**src/rtl/params_pkg.sv**
```systemverilog
// Shared trap-controller definitions: trap report payload, exception codes,
// mtvec mode encodings and the trap_ctrl FSM state encodings.
package params_pkg;

  localparam int unsigned XLEN        = 32;
  localparam int unsigned CAUSE_W     = 31;
  localparam int unsigned STATE_W     = 3;
  localparam int unsigned FLUSH_CNT_W = 4;

  // Trap report from writeback; pc/insn identify the trapping instruction.
  typedef struct packed {
    logic               valid;
    logic               is_interrupt;
    logic [CAUSE_W-1:0] mcause;
    logic [XLEN-1:0]    pc;
    logic [XLEN-1:0]    insn;
  } trap_info_t;

  localparam logic [CAUSE_W-1:0] TRAP_CODE_INSN_MISALIGNED  = 31'd0;
  localparam logic [CAUSE_W-1:0] TRAP_CODE_INSN_FAULT       = 31'd1;
  localparam logic [CAUSE_W-1:0] TRAP_CODE_ILLEGAL_INSN     = 31'd2;
  localparam logic [CAUSE_W-1:0] TRAP_CODE_BREAKPOINT       = 31'd3;
  localparam logic [CAUSE_W-1:0] TRAP_CODE_LOAD_MISALIGNED  = 31'd4;
  localparam logic [CAUSE_W-1:0] TRAP_CODE_LOAD_FAULT       = 31'd5;
  localparam logic [CAUSE_W-1:0] TRAP_CODE_STORE_MISALIGNED = 31'd6;
  localparam logic [CAUSE_W-1:0] TRAP_CODE_STORE_FAULT      = 31'd7;
  localparam logic [CAUSE_W-1:0] TRAP_CODE_ECALL_M          = 31'd11;

  localparam logic [1:0] MTVEC_MODE_DIRECT   = 2'd0;
  localparam logic [1:0] MTVEC_MODE_VECTORED = 2'd1;

  // trap_ctrl FSM state encodings
  localparam logic [STATE_W-1:0] ST_IDLE       = 3'd0;
  localparam logic [STATE_W-1:0] ST_FLUSH      = 3'd1;
  localparam logic [STATE_W-1:0] ST_SAVE       = 3'd2;
  localparam logic [STATE_W-1:0] ST_REDIRECT   = 3'd3;
  localparam logic [STATE_W-1:0] ST_MRET_FLUSH = 3'd4;

endpackage

```
**src/rtl/trap_ctrl.sv**
```systemverilog
// Trap / mret sequencer: flushes the pipeline, saves mepc/mcause/mtval,
// updates mstatus and redirects fetch to the trap handler or mepc.
// Ports:
//   clk_i, rst_i (sync, active-high)
//   trap_i, trap_addr_i      trap report + faulting address from writeback
//   mret_i                   mret retiring in writeback
//   mtvec_i, mepc_i          current CSR values
//   flush_o, busy_o          pipeline kill / fetch stall
//   csr_trap_wr_o + *_wdata_o  one-cycle CSR save strobe and data
//   mstatus_trap_o/_mret_o   mstatus update strobes
//   redirect_valid_o/_pc_o/_ready_i  PC redirect handshake to fetch
module trap_ctrl
  import params_pkg::*;
#(
  parameter int unsigned FLUSH_CYCLES = 2
) (
  input  logic            clk_i,
  input  logic            rst_i,
  input  trap_info_t      trap_i,
  input  logic [XLEN-1:0] trap_addr_i,
  input  logic            mret_i,
  input  logic [XLEN-1:0] mtvec_i,
  input  logic [XLEN-1:0] mepc_i,
  output logic            flush_o,
  output logic            busy_o,
  output logic            csr_trap_wr_o,
  output logic [XLEN-1:0] mepc_wdata_o,
  output logic [XLEN-1:0] mcause_wdata_o,
  output logic [XLEN-1:0] mtval_wdata_o,
  output logic            mstatus_trap_o,
  output logic            mstatus_mret_o,
  output logic            redirect_valid_o,
  output logic [XLEN-1:0] redirect_pc_o,
  input  logic            redirect_ready_i
);

  localparam logic [FLUSH_CNT_W-1:0] CNT_INIT = FLUSH_CNT_W'(FLUSH_CYCLES - 1);

  // Handler address: direct base, or base + 4*cause for vectored interrupts.
  function automatic logic [XLEN-1:0] trap_target(
    input logic [XLEN-1:0]    mtvec,
    input logic               is_int,
    input logic [CAUSE_W-1:0] cause
  );
    logic [XLEN-1:0] base;
    base = {mtvec[XLEN-1:2], 2'b00};
    if (is_int && (mtvec[1:0] == MTVEC_MODE_VECTORED))
      return base + XLEN'({cause, 2'b00});
    return base;
  endfunction

  logic [STATE_W-1:0]     state_q, state_d;
  logic [FLUSH_CNT_W-1:0] cnt_q, cnt_d;
  logic                   is_int_q, is_int_d;
  logic [CAUSE_W-1:0]     cause_q, cause_d;
  logic [XLEN-1:0]        pc_q, pc_d;
  logic [XLEN-1:0]        insn_q, insn_d;
  logic [XLEN-1:0]        addr_q, addr_d;
  logic [XLEN-1:0]        tgt_q, tgt_d;

  logic            flush_d, busy_d, csr_wr_d, mst_trap_d, mst_mret_d, redir_valid_d;
  logic [XLEN-1:0] mepc_wd_d, mcause_wd_d, mtval_wd_d, redir_pc_d;

  // Next-state, capture and registered-output logic
  always_comb begin
    state_d       = state_q;
    cnt_d         = cnt_q;
    is_int_d      = is_int_q;
    cause_d       = cause_q;
    pc_d          = pc_q;
    insn_d        = insn_q;
    addr_d        = addr_q;
    tgt_d         = tgt_q;
    mst_mret_d    = 1'b0;

    unique case (state_q)
      ST_IDLE: begin
        if (trap_i.valid) begin
          is_int_d = trap_i.is_interrupt;
          cause_d  = trap_i.mcause;
          pc_d     = trap_i.pc;
          insn_d   = trap_i.insn;
          addr_d   = trap_addr_i;
          cnt_d    = CNT_INIT;
          state_d  = ST_FLUSH;
        end else if (mret_i) begin
          tgt_d    = mepc_i;
          cnt_d    = CNT_INIT;
          state_d  = ST_MRET_FLUSH;
        end
      end
      ST_FLUSH: begin
        if (cnt_q == '0) state_d = ST_SAVE;
        else             cnt_d   = cnt_q - 4'd1;
      end
      ST_MRET_FLUSH: begin
        if (cnt_q == '0) begin
          state_d    = ST_REDIRECT;
          mst_mret_d = 1'b1;
        end else begin
          cnt_d = cnt_q - 4'd1;
        end
      end
      ST_SAVE: begin
        tgt_d   = trap_target(mtvec_i, is_int_q, cause_q);
        state_d = ST_REDIRECT;
      end
      ST_REDIRECT: begin
        if (redirect_ready_i) state_d = ST_IDLE;
      end
      default: state_d = ST_IDLE;
    endcase

    flush_d       = (state_d == ST_FLUSH) || (state_d == ST_MRET_FLUSH);
    busy_d        = (state_d != ST_IDLE);
    csr_wr_d      = (state_d == ST_SAVE);
    mst_trap_d    = (state_d == ST_SAVE);
    redir_valid_d = (state_d == ST_REDIRECT);
    redir_pc_d    = redir_valid_d ? tgt_d : '0;

    mepc_wd_d   = '0;
    mcause_wd_d = '0;
    mtval_wd_d  = '0;
    if (state_d == ST_SAVE) begin
      mepc_wd_d   = {pc_q[XLEN-1:2], 2'b00};
      mcause_wd_d = {is_int_q, cause_q};
      unique case (cause_q)
        TRAP_CODE_ILLEGAL_INSN:     mtval_wd_d = insn_q;
        TRAP_CODE_INSN_MISALIGNED,
        TRAP_CODE_LOAD_MISALIGNED,
        TRAP_CODE_STORE_MISALIGNED: mtval_wd_d = addr_q;
        default:                    mtval_wd_d = '0;
      endcase
    end
  end

  // State, capture and output registers
  always_ff @(posedge clk_i) begin
    if (rst_i) begin
      state_q          <= ST_IDLE;
      cnt_q            <= '0;
      is_int_q         <= 1'b0;
      cause_q          <= '0;
      pc_q             <= '0;
      insn_q           <= '0;
      addr_q           <= '0;
      tgt_q            <= '0;
      flush_o          <= 1'b0;
      busy_o           <= 1'b0;
      csr_trap_wr_o    <= 1'b0;
      mepc_wdata_o     <= '0;
      mcause_wdata_o   <= '0;
      mtval_wdata_o    <= '0;
      mstatus_trap_o   <= 1'b0;
      mstatus_mret_o   <= 1'b0;
      redirect_valid_o <= 1'b0;
      redirect_pc_o    <= '0;
    end else begin
      state_q          <= state_d;
      cnt_q            <= cnt_d;
      is_int_q         <= is_int_d;
      cause_q          <= cause_d;
      pc_q             <= pc_d;
      insn_q           <= insn_d;
      addr_q           <= addr_d;
      tgt_q            <= tgt_d;
      flush_o          <= flush_d;
      busy_o           <= busy_d;
      csr_trap_wr_o    <= csr_wr_d;
      mepc_wdata_o     <= mepc_wd_d;
      mcause_wdata_o   <= mcause_wd_d;
      mtval_wdata_o    <= mtval_wd_d;
      mstatus_trap_o   <= mst_trap_d;
      mstatus_mret_o   <= mst_mret_d;
      redirect_valid_o <= redir_valid_d;
      redirect_pc_o    <= redir_pc_d;
    end
  end

endmodule

```
**config.mk**
```make
export PLATFORM = asap7
export DESIGN_NAME = trap_ctrl
export DESIGN_NICKNAME = d
export VERILOG_FILES = /design/src/rtl/params_pkg.sv /design/src/rtl/trap_ctrl.sv
export SDC_FILE = /design/constraint.sdc
export NUM_CORES = 1
export LEC_CHECK = 0
export BUFFER_PORTS_ARGS = -buffer_cell BUFx2_ASAP7_75t_R
export CAP_MARGIN = 20
export CORE_ASPECT_RATIO = 1.4
export CORE_MARGIN = 1
export CORE_UTILIZATION = 60
export CORNER = TC
export CTS_CLUSTER_DIAMETER = 30
export DETAILED_ROUTE_END_ITERATION = 6
export PLACE_DENSITY = 0.87
export SYNTH_ARGS = -nofsm -noshare
export SYNTH_HDL_FRONTEND = slang
export SYNTH_SLANG_ARGS = --single-unit
```
**constraint.sdc**
```tcl
# times in ps, capacitances in fF
create_clock -name clk_i -period 660 [get_ports clk_i]
set_clock_uncertainty 5 [all_clocks]
set_input_delay 165 -clock clk_i [delete_from_list [all_inputs] [get_ports clk_i]]
set_output_delay 165 -clock clk_i [all_outputs]
set_load 2 [all_outputs]
```
Word level (Yosys, flattened, before mapping)
Cells that the tools add are included.
- flip-flop bits (word level): 300
- input bits: 197
- output and inout port bits: 134
- logic and storage cells: 70
- $add $sub $neg: 2
- eq/ne operators: 14
- muxes and demuxes: 19
- bitwise logic cells: 3
- reductions and logical operators: 14
- operators by type and width (kind ; count):
    2-to-1 mux 32 bit ; 4
    case mux 32 bit (2 select lines) ; 2
    equality test 31 x 3 -> 1 bit (second input constant) ; 2
    adder 32 bit ; 1
    equality test 31 x 2 -> 1 bit (second input constant) ; 1
    zero test 31 bit ; 1
    2-to-1 mux 3 bit ; 5
    case mux 3 bit (5 select lines) ; 1
    equality test 3 x 2 -> 1 bit (second input constant) ; 4
    2-to-1 mux 4 bit ; 3
    case mux 4 bit (2 select lines) ; 1
    OR reduction 2 bit ; 4
    equality test 3 x 1 -> 1 bit (second input constant) ; 2
    equality test 3 bit (second input constant) ; 2
    zero test 4 bit ; 1
    subtractor 4 x 1 -> 4 bit (second input constant) ; 1
    zero test 3 bit ; 1
    2-to-1 mux 1 bit ; 3
    inequality test 3 bit (second input constant) ; 1
    inverter 1 bit ; 3
    AND reduction 3 bit ; 1
    nonzero test 3 bit ; 1
    OR reduction 3 bit ; 1
    equality test 2 x 1 -> 1 bit (second input constant) ; 1
    5 further kinds ; 5

Depth between registers and ports, before layout
Gate-level depths: netlist of the first run.
- depth after elaboration: 6
- depth in mapped cells: 13
- gate-level depth less buffers: 13

Least setup slack after synthesis of the first run
No wires, ideal clock.
- path type: input to register
- start: input mtvec_i[2]
- end: register redirect_pc_o[24]
- setup time: 17.8 ps
- arrival time: 486.2 ps
- data required time: 637.2 ps
- setup slack: 151.0 ps
- cell stages on the path: 12
- buffers on the path: 0
- cells stage by stage: NAND2x1 > FAx1 > OR2x2 > AO221x1 > AND3x1 > OA211x2 > OA21x2 > AO21x1 > AO31x2 > XNOR2x1 > AND5x1 > OR3x1
- cells in the longest elaborated chain, start to end: 4
- ends and longest elaborated chain (element ; line ; text):
    from (decl) ; trap_ctrl.sv:22 ; input logic [XLEN-1:0] mtvec_i,
    adder 32 bit ; trap_ctrl.sv:48 ; return base + XLEN'({cause, 2'b00});
    2-to-1 mux 32 bit ; trap_ctrl.sv:47 ; if (is_int && (mtvec[1:0] == MTVEC_MODE_VECTORED))
    2-to-1 mux 32 bit ; trap_ctrl.sv:49 ; return base;
    case mux 32 bit (2 select lines) ; trap_ctrl.sv:76 ; unique case (state_q)
    to (signal assigned) ; trap_ctrl.sv:176 ; redirect_pc_o <= redir_pc_d;
    to (decl) ; trap_ctrl.sv:33 ; output logic [XLEN-1:0] redirect_pc_o,
No other way between the ends. The select of a mux whose other input is x is not followed.
A chain may end at the register's enable or synchronous reset.

Worst setup path in the final report of the first run
Same ends and word-level chain as after synthesis.

==> results.tsv, run 1 <==
metric	value	unit
Die ar.	408.6	sq um
Syn-to-layout area delta	14.15	%
Post-CTS Hold Fix Bufs	0	
Ant. Diodes	0	
routed wire length	4403	microns
Root Driver	BUFx8	
Starting Density	60.68	%
cts repair resizes	0	
post-synthesis async set-or-reset flop share	0	%
H-Tree Depth	1	
Skew-Pair Late Insertion Delay	84	ps
post-synth cell types	43	
commonest non-fill, non-tap cell in the layout	BUFx2	
CP Data Required Time	723	ps
Synth Cell Area	198.5	sq um
IO buf count	326	
crit path launch type	input port	
sequential-to-total area share from yosys stat	43.48	%
wire per inst	2.286	microns
Num CTS Buffers	15	
most frequent cells in the layout	326 x BUFx2, 296 x DFFHQNx1, 209 x INVx1	
vias in the first global route	13410	
Starting DRT DRC Count	360	
post-route clock period utilization	73.06	%
Max Cap Violations	0	
final hold vios	0	
clock-pin slew on the worst setup and hold paths	19	ps
Routed Antenna Nets	0	
Gate Count Post-Synth	1499	
CP max-delay cell	AND5x1	
Post-synth top flop	DFFHQNx1	
Fillers	1599	
NumNets Final	1959	
CTS tree	built	
io pins	331	
die span in y	23.52	microns
crit-path cells	BUFx2 > NAND2x1 > FAx1 > OR2x2 > AO221x1 > AND3x1 > OA211x2 > OA21x2 > AO21x1 > AO31x2 > XNOR2x1 > AND5x1 > OR3x1	
DPL Wire Length	3331	microns
RSZ-0062 raised after global routing	false	
gpl congestion	0.6982	
Total Neg Setup Slack	0	ps
register bit total from synthesis	296	
Post CTS Setup Buffer Count	0	
CTS Sinks	296	
GRT Overall Usage	12.60	%
max frequency	2074	MHz
HP Class	flip-flop to flip-flop	
Yosys warning count	1	
crit path time final	482.2	ps
die width	17.37	microns
Mapped Avg Cell Area	0.1324	sq um
vias	14010	
CP peak stage delay	46	ps
Static Leakage	198.6	nW
GRT overflow	0	
hold_ws	46.24	ps
Worst IR Drop VDD	4867	uV
worst-path fanout max	3	
setup violators final	0	
Clock Path Buffers	3	
first-pass GRT wire length	6757	microns
Setup CP Type	input port to flip-flop	
via/cell ratio	7.275	
outcome	finished, final reports clean	
share of layout cells above drive strength 1	43.50	%
PD cells	8247	nW/um^2
drt pass-1 iters	6	
FP Rows	79	
worst rel slew slack	2.374	%
crit path DAT	546	ps
core area	327.1	sq um
DRC Markers	0	
Critical Path End Type	flip-flop	
Worst-Margin Slew	312.4	ps
pin count of the biggest net entering global routing	107	
Final Max Tran Viols	0	
through the flow:
stage	std cells	util [%]	worst slack, ps	power (mW)	area [sq um]
floorplan	1500	-	151.0	1.452	198.6
global placement	1901	67.55	101.8	1.538	221.0
detailed placement	1901	67.55	95.61	1.548	221.0
CTS	1925	69.22	184.2	1.865	226.4
global route	1926	69.27	166.9	1.920	226.6
finish	1926	69.27	177.8	1.869	226.6
critical path: cells and delay by family:
family                     cells  cell delay (ps)
AOI/OAI and AO/OA              5              154
and+or+nand+nor                5              142
adders and majority gates      1               36
xor gates and xnor gates       1               25
buffers and inverters          1               20
logic make-up after synthesis:
kind of cell | Yosys count | share of synthesized area [%]
AOI/OAI and AO/OA | 356 | 21.54
xor gates and xnor gates | 57 | 4.671
adders and majority gates | 13 | 0.8961
buffers and inverters | 318 | 8.748
DFF | 296 | 43.48
other | 1 | 0.02203
and+or+nand+nor | 458 | 20.65
path summary, 6_finish.rpt:
kind,cells after the start,start,endpoint,slack (ps)
max,13,mtvec_i[2],redirect_pc_o[24]$_SDFF_PP0_,178
min,1,is_int_q$_SDFFE_PP0P_,mcause_wdata_o[31]$_SDFF_PP0_,46
max reg2reg,13,cause_q[0]$_SDFFE_PP0P_,redirect_pc_o[24]$_SDFF_PP0_,179
min reg2reg,1,is_int_q$_SDFFE_PP0P_,mcause_wdata_o[31]$_SDFF_PP0_,46
power by group:
part           internal [mW]  total [mW]  switching [mW]
registers              0.720       0.807          0.0866
logic                  0.350       0.731           0.380
clock network          0.156       0.331           0.175
state kept, by name, summed over array words and instances, names as in the netlist, 3 cells and up:
name and cells:
pc_q 30, tgt_q 32, mepc_wdata_o 30, state_q 3
cnt_q 4, insn_q 32, mcause_wdata_o 32, redirect_pc_o 32
addr_q 32, mtval_wdata_o 32, cause_q 31
layer usage:
layer  global-route usage, %  wire length [microns]  vias up
M1                         -                      -     5486
M2                     25.15                   1404     7284
M3                     27.04                   2188     1013
M4                     4.529                    550      228
M5                     4.646                    260        0
M6                         0                      0        0
M7                         0                      0        -
final cells by class:
type / instances / area, sq um / share of cell area [%]
well taps: 158 / 4.607 / 2.033
multi-input cells: 884 / 94.78 / 41.83
clock inverters: 5 / 0.6415 / 0.2831
repair buffers: 344 / 25.57 / 11.29
flip-flops and latches: 296 / 86.31 / 38.09
tie cells: 2 / 0.08748 / 0.03861
clock buffers: 19 / 4.841 / 2.136
inverters: 218 / 9.739 / 4.298
synth_stat cells, types with 19 or more instances:
library cell,count,area share (%)
AND2x2,72,3.2
AND3x1,36,1.6
AO21x1,68,3.0
BUFx2,91,3.3
DFFHQNx1,296,43
INVx1,210,4.6
NAND2x1,117,5.2
NOR2x1,149,6.6
OA211x2,147,8.6
OA21x2,28,1.4
OA222x2,19,1.7
OA22x2,32,2.4
OR2x2,22,0.97
OR3x1,35,1.5
XNOR2x2,45,3.6
Note: power is estimated with default switching activity, not from simulation.
==> inputs of run 2 (changes only) <==
--- a/config.mk
+++ b/config.mk
@@ -5,15 +5,16 @@
 export SDC_FILE = /design/constraint.sdc
 export NUM_CORES = 1
 export LEC_CHECK = 0
+export ABC_AREA = 1
 export BUFFER_PORTS_ARGS = -buffer_cell BUFx2_ASAP7_75t_R
 export CAP_MARGIN = 20
 export CORE_ASPECT_RATIO = 1.4
 export CORE_MARGIN = 1
-export CORE_UTILIZATION = 60
+export CORE_UTILIZATION = 56
 export CORNER = TC
 export CTS_CLUSTER_DIAMETER = 30
 export DETAILED_ROUTE_END_ITERATION = 6
-export PLACE_DENSITY = 0.87
+export PLACE_DENSITY = 0.82
 export SYNTH_ARGS = -nofsm -noshare
 export SYNTH_HDL_FRONTEND = slang
 export SYNTH_SLANG_ARGS = --single-unit
==> constraint.sdc (replaced) <==
# times in ps, capacitances in fF
create_clock -name clk_i -period 498 [get_ports clk_i]
set_clock_uncertainty 5 [all_clocks]
set_input_delay 124.5 -clock clk_i [delete_from_list [all_inputs] [get_ports clk_i]]
set_output_delay 124.5 -clock clk_i [all_outputs]
set_load 2 [all_outputs]
==> results.tsv, run 2 <==
metric	value	unit	change
Skew-Pair Late Insertion Delay	87	ps	+3 ps
DRC Markers	0		unchanged
crit-path cells	NAND2x2 > NOR2x2 > NAND2x2 > BUFx10 > BUFx24 > NAND2x1 > OA211x2		
M4 WL	554	microns	+0.73%
commonest non-fill, non-tap cell in the layout	BUFx2		
pin count of the biggest net entering global routing	142		+33%
outcome	finished, final reports clean		
GRT Overall Usage	11.83	%	-0.77 points
CP max-delay cell	DFFHQNx1		
via/cell ratio	6.743		-7.3%
Mapped Avg Cell Area	0.1258	sq um	-5.0%
Yosys warning count	1		unchanged
CP peak stage delay	70	ps	+24 ps
top cells by area, synth	DFFHQNx1 41%, NAND2x1 9.0%, OA211x2 7.1%		
crit path launch type	flip-flop		
HP Class	flip-flop to flip-flop		
top post-synthesis cells by count	299 x INVx1, 296 x DFFHQNx1, 216 x NAND2x1, 128 x OA211x2, 127 x AOI21x1		
DPL Wire Length	3498	microns	+5.0%
crit path time final	385.7	ps	
RSZ-0062 raised after global routing	false		
total power	2.779	mW	+49%
post-synth cell types	31		-28%
IO buf count	326		unchanged
die span in y	24.94	microns	+6.0%
share of layout cells above drive strength 1	38.69	%	-4.8 points
worst rel slew slack	17.29	%	+15 points
setup violators final	0		unchanged
Static Leakage	212.5	nW	+7.0%
Die ar.	458.5	sq um	+12%
Root Driver	BUFx8		
GRT overflow	0		unchanged
NumNets Final	2137		+9.1%
WL M2	1451	microns	+3.3%
crit path DAT	449	ps	-97 ps
Starting Density	56.91	%	-3.8 points
final hold vios	0		unchanged
Post-synth top flop	DFFHQNx1		
Syn-to-layout area delta	14.46	%	
Final Max Tran Viols	0		unchanged
Clock Path Buffers	3		unchanged
gpl congestion	0.6170		-12%
drt pass-1 iters	4		-2
Sw Ratio	36.89	%	+2.5 points
Ant. Diodes	0		unchanged
Comb pwr share	41.9	%	+2.8 points
H-Tree Depth	1		unchanged
Gate Count Post-Synth	1673		+12%
top-count cell post-synth	INVx1		
pre-CTS setup slack	84.26	ps	-11.35 ps
register bit total from synthesis	296		unchanged
Starting DRT DRC Count	282		-22%
die width	18.39	microns	+5.8%
Worst-Margin Slew	264.7	ps	-47.73 ps
Max Cap Violations	0		unchanged
CTS tree	built		
area leader, netlist	DFFHQNx1		
Total Neg Setup Slack	0	ps	unchanged
vias in the first global route	14040		+4.7%
clock-pin slew on the worst setup and hold paths	21	ps	+3 ps
post-route clock period utilization	77.45	%	
Num CTS Buffers	16		+1
Sw Pwr	1.025	mW	+60%
worst-path fanout max	105		+102
Seq pwr share	40.0	%	-3.2 points
Clk pwr share	18.1	%	+0.4 points
Post-CTS Hold Fix Bufs	0		unchanged
post-synthesis async set-or-reset flop share	0	%	unchanged
CTS Sinks	296		unchanged
CP Data Required Time	561	ps	-162 ps
first-pass GRT wire length	6996	microns	+3.5%
setup slack after layout	112.3	ps	-65.49 ps
CP dominant cell by count	NAND2x2		
wire per inst	2.148	microns	-6.0%
most frequent cells in the layout	327 x BUFx2, 298 x INVx1, 296 x DFFHQNx1		
routed wire length	4547	microns	+3.3%
Setup CP Type	flip-flop to flip-flop		
Post CTS Setup Buffer Count	0		unchanged
PD cells	11530	nW/um^2	+40%
sequential-to-total area share from yosys stat	41.00	%	-2.5 points
core area	369.9	sq um	+13%
Critical Path End Type	flip-flop		
post-synth top area share	41.00	%	-2.5 points
io pins	331		unchanged
routed wl M3	2238	microns	+2.3%
Synth Cell Area	210.5	sq um	+6.0%
Internal	1.753	mW	+43%
max frequency	2593	MHz	
vias	14280		+1.9%
Worst IR Drop VDD	6359	uV	+31%
FP Rows	84		+6.3%
cts repair resizes	0		unchanged
Routed Antenna Nets	0		unchanged
[run 2: cell families after synthesis]
group | count (synthesis) | share of synthesized area (%)
simple gates | 499 | 21.33
compound gates | 421 | 23.22
buf+inv | 395 | 9.759
flops | 296 | 41.00
xor+xnor | 60 | 4.571
fa+ha+maj | 1 | 0.09697
other cells | 1 | 0.02078
[run 2: cell type report]
class | count | area [sq um]
Inverter | 301 | 13.22
Sequential cell | 296 | 86.31
Tie cell | 2 | 0.08748
Fill cell | 1947 | 128.9
Clock inverter | 5 | 0.6561
Clock buffer | 23 | 6.080
Multi-Input combinational cell | 981 | 103.6
Timing Repair Buffer | 341 | 26.07
Tap cell | 168 | 4.899
[run 2: power by group through the flow]
stage | clock [mW] | combinational, mW | sequential, mW
2_1_floorplan | 0 | 1.04 | 1.10
3_3_place_gp | 0 | 1.14 | 1.14
3_5_place_dp | 0 | 1.15 | 1.14
4_1_cts | 0.506 | 1.16 | 1.11
5_1_grt | 0.524 | 1.22 | 1.12
6_report | 0.502 | 1.17 | 1.11
[run 2: worst max-delay path: cells and delay by family (launching register included)]
kind,cells,cell delay [ps]
AOI/OAI and AO/OA,1,32
and+or+nand+nor,4,104
buffers and inverters,2,81
DFF,1,70
[run 2: worst paths after layout]
| check | to | slack [ps] | start | depth (start not counted) |
|---|---|---|---|---|
| max | cause_q[11]$_SDFFE_PP0P_ | 112 | state_q[0]$_SDFF_PP0_ | 7 |
| min | mtval_wdata_o[26]$_SDFF_PP0_ | 56 | insn_q[26]$_SDFFE_PP0P_ | 2 |
| max reg2reg | cause_q[11]$_SDFFE_PP0P_ | 112 | state_q[0]$_SDFF_PP0_ | 7 |
| min reg2reg | mtval_wdata_o[26]$_SDFF_PP0_ | 56 | insn_q[26]$_SDFFE_PP0P_ | 2 |
[run 2: per-layer routing]
layer / GRT usage [%] / vias up / share of wire (%)
M1: - / 5781 / -
M5: 4.823 / 2 / 6.7
M4: 5.494 / 196 / 12
M3: 25.03 / 775 / 49
M2: 22.34 / 7519 / 32
M6: 0 / 2 / 0
M7: 0 / - / 0
[run 2: stage by stage]
stage               std cells  hold WS [ps]  instance area (sq um)  util, %
detailed placement       2087         63.08                  233.3    63.09
CTS                      2115         56.51                  240.1    64.91
finish                   2117         56.22                  240.9    65.15
global placement         2087         61.92                  233.3    63.09
floorplan                1674         61.07                  210.6        -
global route             2117         55.73                  240.9    65.15
==> inputs of run 3 (changes only) <==
--- a/config.mk
+++ b/config.mk
@@ -10,11 +10,11 @@
 export CAP_MARGIN = 20
 export CORE_ASPECT_RATIO = 1.4
 export CORE_MARGIN = 1
-export CORE_UTILIZATION = 56
+export CORE_UTILIZATION = 51
 export CORNER = TC
 export CTS_CLUSTER_DIAMETER = 30
 export DETAILED_ROUTE_END_ITERATION = 6
-export PLACE_DENSITY = 0.82
+export PLACE_DENSITY = 0.79
 export SYNTH_ARGS = -nofsm -noshare
 export SYNTH_HDL_FRONTEND = slang
 export SYNTH_SLANG_ARGS = --single-unit
==> constraint.sdc (replaced) <==
# times in ps, capacitances in fF
create_clock -name clk_i -period 350 [get_ports clk_i]
set_clock_uncertainty 5 [all_clocks]
set_input_delay 87.5 -clock clk_i [delete_from_list [all_inputs] [get_ports clk_i]]
set_output_delay 87.5 -clock clk_i [all_outputs]
set_load 2 [all_outputs]
==> results.tsv, run 3 (synthesis results as in run 2) <==
metric	value	unit	change
outcome	finished with violations		
failing checks	max-slew violations, negative setup slack		
Starting Density	51.76	%	-5.2 points
Worst-Margin Slew	324.7	ps	+60.03 ps
Final Max Tran Viols	13		+13
Starting DRT DRC Count	309		+9.6%
die width	19.17	microns	+4.3%
HP Class	input port to flip-flop		
setup violators final	22		+22
Post-CTS Hold Fix Bufs	0		unchanged
crit path DAT	434	ps	-15 ps
CTS Sinks	296		unchanged
vias in the first global route	14080		+0.29%
Root Driver	BUFx8		
dpl cells	2170		+4.0%
post-route clock period utilization	104.4	%	+27 points
WL M2	1506	microns	+3.8%
multi-input combinational cell area	103.7	sq um	about the same
Routed Antenna Nets	0		unchanged
Skew-Pair Late Insertion Delay	87	ps	about the same
Max Cap Violations	0		unchanged
io pins	331		unchanged
commonest non-fill, non-tap cell in the layout	BUFx2		
Clock Path Buffers	3		unchanged
CTS tree	built		
most frequent cells in the layout	326 x BUFx2, 297 x INVx1, 294 x DFFHQNx1		
Die ar.	499.1	sq um	+8.9%
FP Rows	88		+4.8%
routed wl M3	2316	microns	+3.5%
Setup CP Type	flip-flop to flip-flop		
via/cell ratio	6.577		-2.5%
NumNets Final	2216		+3.7%
CP Data Required Time	418	ps	-143 ps
final hold vios	0		unchanged
die span in y	26.04	microns	+4.4%
GRT Overall Usage	11.12	%	-0.71 points
clock-pin slew on the worst setup and hold paths	17	ps	-4 ps
DPL Wire Length	3682	microns	+5.3%
H-Tree Depth	1		unchanged
first-pass GRT wire length	7069	microns	+1.0%
pin count of the biggest net entering global routing	136		-4.2%
worst rel slew slack	-1.469	%	-19 points
share of layout cells above drive strength 1	41.32	%	+2.6 points
Non-Filler Instances	2204		+4.1%
FF+latch area	86.34	sq um	about the same
total power	4.069	mW	+46%
routed wire length	4637	microns	+2.0%
crit path time final	365.5	ps	-20.22 ps
worst-path fanout max	111		+5.7%
PD cells	16370	nW/um^2	+42%
Num CTS Buffers	16		unchanged
Static Leakage	225.2	nW	+5.9%
Fillers	2084		+7.0%
core area	406.7	sq um	+10%
wire per inst	2.104	microns	-2.0%
Ant. Diodes	0		unchanged
hold_ws	22.55	ps	-33.67 ps
crit path launch type	flip-flop		
GRT overflow	0		unchanged
drt pass-1 iters	4		unchanged
Syn-to-layout area delta	18.10	%	
max frequency	2736	MHz	+5.5%
gpl congestion	0.5893		-4.5%
DRC Markers	0		unchanged
vias	14500		+1.5%
Worst IR Drop VDD	5997	uV	-5.7%
IO buf count	326		unchanged
Critical Path End Type	flip-flop		
M4 WL	580	microns	+4.7%
setup slack after layout	-15.50	ps	-127.8 ps
[run 3: changes by cell type in the layout (fill, tap and decap cells not counted), moves of 2 or more]
| cell | before | now |
|---|---|---|
| BUFx10 | 2 | 4 |
| BUFx4f | 3 | 1 |
| DFFHQNx1 | 296 | 294 |
| BUFx3 | 9 | 79 |
| BUFx6f | 3 | 13 |
| DFFHQNx2 | 0 | 2 |
[run 3: per-layer routing]
layer / part of all wire (%) / vias up / global-route usage (%)
M1: - / 5939 / -
M2: 32 / 7623 / 21.79
M3: 50 / 769 / 23.86
M4: 13 / 165 / 4.834
M5: 5.0 / 0 / 3.629
M6: 0 / 0 / 0
M7: 0 / - / 0
[run 3: path summary, 6_finish.rpt]
kind,start,to,slack [ps],cells past startpoint
worst max register to register,state_q[0]$_SDFF_PP0_,cause_q[14]$_SDFFE_PP0P_,-15,5
worst min register to register,pc_q[31]$_SDFFE_PP0P_,mepc_wdata_o[31]$_SDFF_PP0_,59,2
worst min-delay path,mepc_i[3],redirect_pc_o[3]$_SDFF_PP0_,23,3
worst max-delay path,state_q[0]$_SDFF_PP0_,cause_q[14]$_SDFFE_PP0P_,-15,5
[run 3: timing repair]
action | 4_1_cts | 5_1_grt
endpoints found under the hold margin | 0 | 0
setup buffers | 0 | 6
gates resized for setup | 0 | 5
setup endpoints to repair | 0 | 48
[run 3: cell type report]
class,instances,share of cell area [%]
repair buffers,420,13.27
well taps,176,2.064
clock buffers,22,2.580
tie cells,2,0.03519
multi-input cells,981,41.71
clock inverters,6,0.2874
inverters,301,5.325
flip-flops and latches,296,34.73
[run 3: critical path: stages, from the launching register on]
cell and delay [ps]:
DFFHQNx1 70, NAND2x2 20, NOR2x2 17, NAND2x2 18, BUFx10 34, OA211x2 87
[run 3: stage by stage]
step | util, % | setup TNS [ps] | area [sq um] | worst slack (ps)
CTS | 60.97 | 0 | 248.0 | 6.909
detailed placement | 59.21 | -124.4 | 240.8 | -12.13
global placement | 59.21 | -88.93 | 240.8 | -9.204
finish | 61.12 | -192.0 | 248.6 | -15.50
floorplan | - | 0 | 210.6 | 14.86
global route | 61.12 | -0.2277 | 248.6 | -0.2277
[run 3: where the power goes]
part	switching (mW)	leakage, nW	internal [mW]
Combinational	0.980	149	0.784
Sequential	0.153	66.0	1.41
Clock	0.345	10.6	0.398
